===== src/rtl/pipearch_common.sv =====
// Shared encodings for the fifobram access modes used by the DMA engines and local stores.
package pipearch_common;

    typedef enum logic [1:0] {
        FB_NONE = 2'b00,
        FB_BRAM = 2'b01,
        FB_FIFO = 2'b10,
        FB_BOTH = 2'b11
    } fifobram_e;

endpackage


===== src/rtl/sdp_ram.sv =====
// Simple dual-port RAM: one write port, one registered read port, read-first on address collision.
module sdp_ram #(
    parameter int WIDTH      = 32,
    parameter int LOG2_DEPTH = 5
) (
    input  logic                  clk,
    input  logic                  we,
    input  logic [LOG2_DEPTH-1:0] waddr,
    input  logic [WIDTH-1:0]      wdata,
    input  logic                  re,
    input  logic [LOG2_DEPTH-1:0] raddr,
    output logic [WIDTH-1:0]      rdata
);

    logic [WIDTH-1:0] mem [2**LOG2_DEPTH];

    // Read and write share one block so a colliding read sees the pre-write word.
    always_ff @(posedge clk) begin
        if (re) begin
            rdata <= mem[raddr];
        end
        if (we) begin
            mem[waddr] <= wdata;
        end
    end

endmodule


===== src/rtl/fifobram_buffer.sv =====
// Dual-mode local store: random-access BRAM plus a FIFO, with a configurable-latency read path,
// occupancy flags and sticky error reporting.
module fifobram_buffer
    import pipearch_common::*;
#(
    parameter int WIDTH            = 32,
    parameter int LOG2_DEPTH       = 5,
    parameter int READ_LATENCY     = 1,
    parameter int ALMOSTFULL_SLACK = 4
) (
    input  logic                  clk,
    input  logic                  reset_n,
    input  logic                  clear,
    input  logic                  we,
    input  logic [LOG2_DEPTH-1:0] waddr,
    input  logic [WIDTH-1:0]      wdata,
    input  logic [1:0]            wfifobram,
    input  logic                  re,
    input  logic [LOG2_DEPTH-1:0] raddr,
    input  logic [1:0]            rfifobram,
    output logic [WIDTH-1:0]      rdata,
    output logic                  rvalid,
    output logic                  almostfull,
    output logic                  empty,
    output logic [LOG2_DEPTH:0]   count,
    output logic                  overflow,
    output logic                  underflow,
    output logic                  req_error
);

    localparam int                  DEPTH      = 2**LOG2_DEPTH;
    localparam logic [LOG2_DEPTH:0] FULL_COUNT = (LOG2_DEPTH+1)'(DEPTH);
    localparam logic [LOG2_DEPTH:0] AF_LEVEL   = (LOG2_DEPTH+1)'(DEPTH - ALMOSTFULL_SLACK);
    localparam logic [LOG2_DEPTH-1:0] PTR_ONE  = (LOG2_DEPTH)'(1);

    fifobram_e rmode;
    logic bram_wr, bram_rd, push_req, pop_req, bad_req, push_ok, pop_ok, rd_accept;
    logic [LOG2_DEPTH-1:0] wptr_reg, rptr_reg;
    logic [LOG2_DEPTH:0]   count_reg, count_next;
    logic empty_reg, almostfull_reg, overflow_reg, underflow_reg, req_error_reg;
    logic sel_fifo_reg;
    logic [READ_LATENCY-1:0] valid_pipe_reg, valid_shift;
    logic [WIDTH-1:0] bram_q, fifo_q, lane_data, out_data;

    // Everything presented in a clear cycle is ignored, so clear masks every request.
    always_comb begin
        rmode      = fifobram_e'(rfifobram);
        bram_wr    = we & wfifobram[0] & ~clear;
        push_req   = we & wfifobram[1] & ~clear;
        bram_rd    = re & ~clear & (rmode == FB_BRAM);
        pop_req    = re & ~clear & (rmode == FB_FIFO);
        bad_req    = re & ~clear & ((rmode == FB_NONE) || (rmode == FB_BOTH));
        pop_ok     = pop_req & (count_reg != '0);
        // A full FIFO still accepts a push when the same cycle pops; an empty one never bypasses.
        push_ok    = push_req & ((count_reg != FULL_COUNT) | pop_ok);
        rd_accept  = bram_rd | pop_ok;
        count_next = count_reg + (LOG2_DEPTH+1)'(push_ok) - (LOG2_DEPTH+1)'(pop_ok);
    end

    always_ff @(posedge clk or negedge reset_n) begin
        if (!reset_n) begin
            wptr_reg       <= '0;
            rptr_reg       <= '0;
            count_reg      <= '0;
            empty_reg      <= 1'b1;
            almostfull_reg <= 1'b0;
            overflow_reg   <= 1'b0;
            underflow_reg  <= 1'b0;
            req_error_reg  <= 1'b0;
            sel_fifo_reg   <= 1'b0;
            valid_pipe_reg <= '0;
        end else if (clear) begin
            wptr_reg       <= '0;
            rptr_reg       <= '0;
            count_reg      <= '0;
            empty_reg      <= 1'b1;
            almostfull_reg <= 1'b0;
            overflow_reg   <= 1'b0;
            underflow_reg  <= 1'b0;
            req_error_reg  <= 1'b0;
            sel_fifo_reg   <= 1'b0;
            valid_pipe_reg <= '0;
        end else begin
            if (push_ok) begin
                wptr_reg <= wptr_reg + PTR_ONE;
            end
            if (pop_ok) begin
                rptr_reg <= rptr_reg + PTR_ONE;
            end
            count_reg      <= count_next;
            empty_reg      <= (count_next == '0);
            almostfull_reg <= (count_next >= AF_LEVEL);
            if (push_req & ~push_ok) begin
                overflow_reg <= 1'b1;
            end
            if (pop_req & ~pop_ok) begin
                underflow_reg <= 1'b1;
            end
            if (bad_req) begin
                req_error_reg <= 1'b1;
            end
            if (rd_accept) begin
                sel_fifo_reg <= pop_ok;
            end
            valid_pipe_reg <= valid_shift;
        end
    end

    sdp_ram #(.WIDTH(WIDTH), .LOG2_DEPTH(LOG2_DEPTH)) u_bram (
        .clk   (clk),
        .we    (bram_wr),
        .waddr (waddr),
        .wdata (wdata),
        .re    (bram_rd),
        .raddr (raddr),
        .rdata (bram_q)
    );

    sdp_ram #(.WIDTH(WIDTH), .LOG2_DEPTH(LOG2_DEPTH)) u_fifo (
        .clk   (clk),
        .we    (push_ok),
        .waddr (wptr_reg),
        .wdata (wdata),
        .re    (pop_ok),
        .raddr (rptr_reg),
        .rdata (fifo_q)
    );

    assign lane_data = sel_fifo_reg ? fifo_q : bram_q;

    // The RAM output register is the first latency stage; extra stages are plain delay registers.
    genvar gi;
    generate
        if (READ_LATENCY == 1) begin : g_direct
            assign valid_shift = rd_accept;
            assign out_data    = lane_data;
        end else begin : g_delay
            logic [WIDTH-1:0] dly_reg [READ_LATENCY-1];
            assign valid_shift = {valid_pipe_reg[READ_LATENCY-2:0], rd_accept};
            for (gi = 0; gi < READ_LATENCY-1; gi++) begin : g_stage
                if (gi == 0) begin : g_first
                    always_ff @(posedge clk) dly_reg[gi] <= lane_data;
                end else begin : g_next
                    always_ff @(posedge clk) dly_reg[gi] <= dly_reg[gi-1];
                end
            end
            assign out_data = dly_reg[READ_LATENCY-2];
        end
    endgenerate

    assign rvalid     = valid_pipe_reg[READ_LATENCY-1];
    assign rdata      = rvalid ? out_data : '0;
    assign almostfull = almostfull_reg;
    assign empty      = empty_reg;
    assign count      = count_reg;
    assign overflow   = overflow_reg;
    assign underflow  = underflow_reg;
    assign req_error  = req_error_reg;

endmodule


===== config.mk =====
export PLATFORM = ihp-sg13g2
export DESIGN_NAME = fifobram_buffer
export DESIGN_NICKNAME = d
export VERILOG_FILES = /design/src/rtl/pipearch_common.sv /design/src/rtl/sdp_ram.sv /design/src/rtl/fifobram_buffer.sv
export SDC_FILE = /design/constraint.sdc
export NUM_CORES = 2
export LEC_CHECK = 0
export BUFFER_PORTS_ARGS = -buffer_cell sg13g2_buf_2
export CELL_PAD_IN_SITES_DETAIL_PLACEMENT = 2
export CELL_PAD_IN_SITES_GLOBAL_PLACEMENT = 2
export CORE_MARGIN = 35
export CORE_UTILIZATION = 40
export CTS_CLUSTER_DIAMETER = 100
export DETAILED_ROUTE_END_ITERATION = 6
export GPL_ROUTABILITY_DRIVEN = 1
export GPL_TIMING_DRIVEN = 0
export PLACE_DENSITY_LB_ADDON = 0.1
export SETUP_SLACK_MARGIN = 0.05
export SLEW_MARGIN = 30
export SYNTH_ARGS = -nofsm -noshare
export SYNTH_HDL_FRONTEND = slang
export SYNTH_HIERARCHICAL = 1
export SYNTH_SLANG_ARGS = --single-unit

===== constraint.sdc =====
create_clock -name clk -period 1.6 [get_ports clk]
set_input_delay 0.16 -clock clk [delete_from_list [all_inputs] [get_ports clk]]
set_output_delay 0.16 -clock clk [all_outputs]
set_load 0.01 [all_outputs]

==> impl_metrics.ini <==
[status]
status = finished, violations left
violations = fanout limit, setup timing

[cts]
cts_buffers = 349
cts_tree = done
htree_num_levels = 6
clock_latency_ps = 480
cts_root_buf = buf_16
cts_buffer_depth = 4
numClockSinks = 2135
clk_pin_slew_ps = 30

[logic_synthesis]
avgSynthCellArea_um2 = 28.65
synth_seq_area_share_pct = 56.90
synthMostInstantiatedCell = mux2_1
synth_commonest_cells = mux2_1, dfrbpq_1, mux4_1
synth_top_area_share_pct = 56.90
ys_warn_count = 5
synth_cell_type_count = 39
yosys.area.top_type = dfrbpq_1
syn_inst = 6415
syn_area_mm2 = 0.1838
synth_area_leaders = dfrbpq_1, mux2_1, mux4_1
synthFlopType = dfrbpq_1
synth_seq_cells = 2135

[global_routing]
grtUsageTotal_pct = 13.08
grt_pass1_wl_mm = 770.0
grt_max_degree = 17
grt_pass1_vias = 69799
overflow = 0
antenna_found_initial = 16

[drt]
drcViolationCount = 0
dr.max_layer_used = Metal5
wl_metal3_mm = 304.1
ant_nets = 0
vias = 63720
wl_mm = 598.5
viasPerCell = 6.411
wl_per_cell_um = 60.21
drt_iter0_drc = 3587
first_pass_iters = 5
wl_metal2_mm = 279.8
wl_metal4_mm = 12.27

[worst_setup_path]
start_kind = input pin
critPathRequiredTime_ps = 1950
crit_path_start = rfifobram[0]
r2r_end = u_fifo/rdata[15]
endpoint_kind = flip-flop
ff2ff_path_depth = 10
critical_path_class = input pin to flip-flop
r2r-start = rptr_reg[1]
arrival_ps = 2370
ff2ff_setup_slack_ps = -330
path_max_fanout = 8

[final_layout]
stdcell_count = 9939
drive_above_1_share_pct = 15.75
reg_top3 = u_bram/mem: 1024 flops, u_fifo/mem: 1024 flops
final_util_pct = 52.47
syn2layout_area_growth_pct = 30.16
nets = 9951

[floorplanning]
start_util_pct = 40.31
rows = 178
die_h_um = 747.9
die_area_mm2 = 0.5593
die_w_um = 747.9
tap-cell-count = 0
ios = 95
core_area_mm2 = 0.4560

[power]
comb_power_share_pct = 5.4
p_seq_share_pct = 56.0
p_int_mw = 114.8
power.share.clock_pct = 38.6
p_per_area_mw_per_mm2 = 576.2
p_sw_mw = 23.06
p_leak_nw = 15630
switching_share_pct = 16.72
max-vdd-ir-drop_v = 0.01480

[timing]
setup_ws_ps = -417.3
fmax_ghz = 0.4957
drv_fanout = 1
layout_min_cycle_time_ps = 2017
hold_viol = 0
rsz0062_at_grt = true
maxSlewHeadroom_pct = 71.62
finalSetupViolations = 1793
fin_crit_sh_pct = 126.1
drv_slew = 0
whs_ps = 165.7
fin_skew_ps = 20.84
tightest_slew_ps = 711.7

[min_path]
worstHoldPathType = input pin to asynchronous set/reset pin

[run]
cap_violations = 0

[placement]
gp_congestion = 0.4836
place_inst = 9132
dpl.hpwl_mm = 451.9
numPortBuffers = 53
place_ws_ps = -2200
[worst max-delay path: stages]
cell and delay [ps]:
buf_2 90, dlygate4sd3_1 420, nor2b_1 150, nand2_1 220, a21oi_2 160, buf_8 130
nor2b_2 150, nand2b_1 110, buf_8 120, buf_8 90, nor2_2 80, buf_8 130
buf_1 80, buf_1 90, mux2_1 190
[what timing repair did]
action	4_1_cts	5_1_grt
setup buffers	280	117
pin swaps	135	68
gates resized for setup	1218	160
endpoints found under the setup margin	1889	1710
hold buffers	50	0
hold endpoints to repair	376	0
[placed cells by master (no fill, tap or decap), types with 16 or more instances in the layout]
| cell type | n |
|---|---|
| mux2_1 | 2129 |
| dfrbpq_1 | 2122 |
| tiehi | 2112 |
| buf_16 | 754 |
| buf_1 | 715 |
| mux4_1 | 514 |
| buf_8 | 367 |
| buf_2 | 180 |
| o21ai_1 | 142 |
| or2_1 | 138 |
| buf_4 | 107 |
| a22oi_1 | 102 |
| a21oi_1 | 51 |
| and2_1 | 50 |
| nor2_1 | 50 |
| dlygate4sd3_1 | 48 |
| nor2_2 | 36 |
| nor2b_1 | 30 |
| nor4_2 | 29 |
| inv_1 | 24 |
| nand2b_1 | 19 |
| nand2_1 | 19 |
| nand3_1 | 18 |
| nand3b_1 | 16 |
| nand4_1 | 16 |
[how the worst max path moves through the flow]
| stage | endpoint | slack, ps | cells past startpoint |
|---|---|---|---|
| global route | u_fifo/rdata[27] | -410 | 10 |
| global placement | u_bram/rdata[29] | -770 | 9 |
| finish | u_fifo/mem[16][0] | -420 | 15 |
| floorplan | u_fifo/mem[8][10] | 70 | 11 |
| detailed placement | u_fifo/rdata[7] | -2200 | 11 |
| CTS | u_fifo/rdata[7] | -240 | 10 |
[power by group through the flow]
stage | clock, mW | combinational, mW | sequential (mW)
3_5_place_dp | 0 | 6.78 | 77.7
3_3_place_gp | 0 | 6.19 | 77.6
2_1_floorplan | 0 | 4.64 | 77.3
6_report | 53.3 | 7.38 | 77.2
4_1_cts | 53.0 | 7.10 | 77.2
5_1_grt | 55.1 | 7.87 | 77.4
[final cells by class]
class,count,area (um^2)
Timing Repair Buffer,1040,19260
Clock buffer,386,17510
Sequential cell,2135,104600
Buffer,746,15260
Clock inverter,2,12.70
Multi-Input combinational cell,3486,67030
Antenna cell,2,10.89
Tie cell,2112,15330
Inverter,30,228.6
Fill cell,24375,216800
[routing by layer]
layer   track usage (%)  vias to the layer above
Metal5           0.1234                        -
Metal4           0.2924                       76
Metal3            24.68                     1140
Metal2            27.34                    31764
Metal1                -                    30740
[cells by family after synthesis]
kind of cell | after synthesis | share of synthesized area (%)
other | 2 | 0.007897
flip-flops | 2135 | 56.90
buffers and inverters | 792 | 6.884
AO/OA/AOI/OAI | 327 | 1.755
AND/OR/NAND/NOR | 494 | 2.588
XOR/XNOR | 12 | 0.09476
multiplexers | 2653 | 31.77
[per-stage QoR]
step / area, um^2 / setup TNS, ps / power (mW)
3_3_place_gp: 199600 / -398640 / 83.83
5_1_grt: 239300 / -254650 / 140.3
2_1_floorplan: 199100 / 0 / 81.93
4_1_cts: 236400 / -22850 / 137.2
3_5_place_dp: 203600 / -1709490 / 84.53
6_report: 239300 / -351330 / 137.9
(Power assumes the default switching activity.)
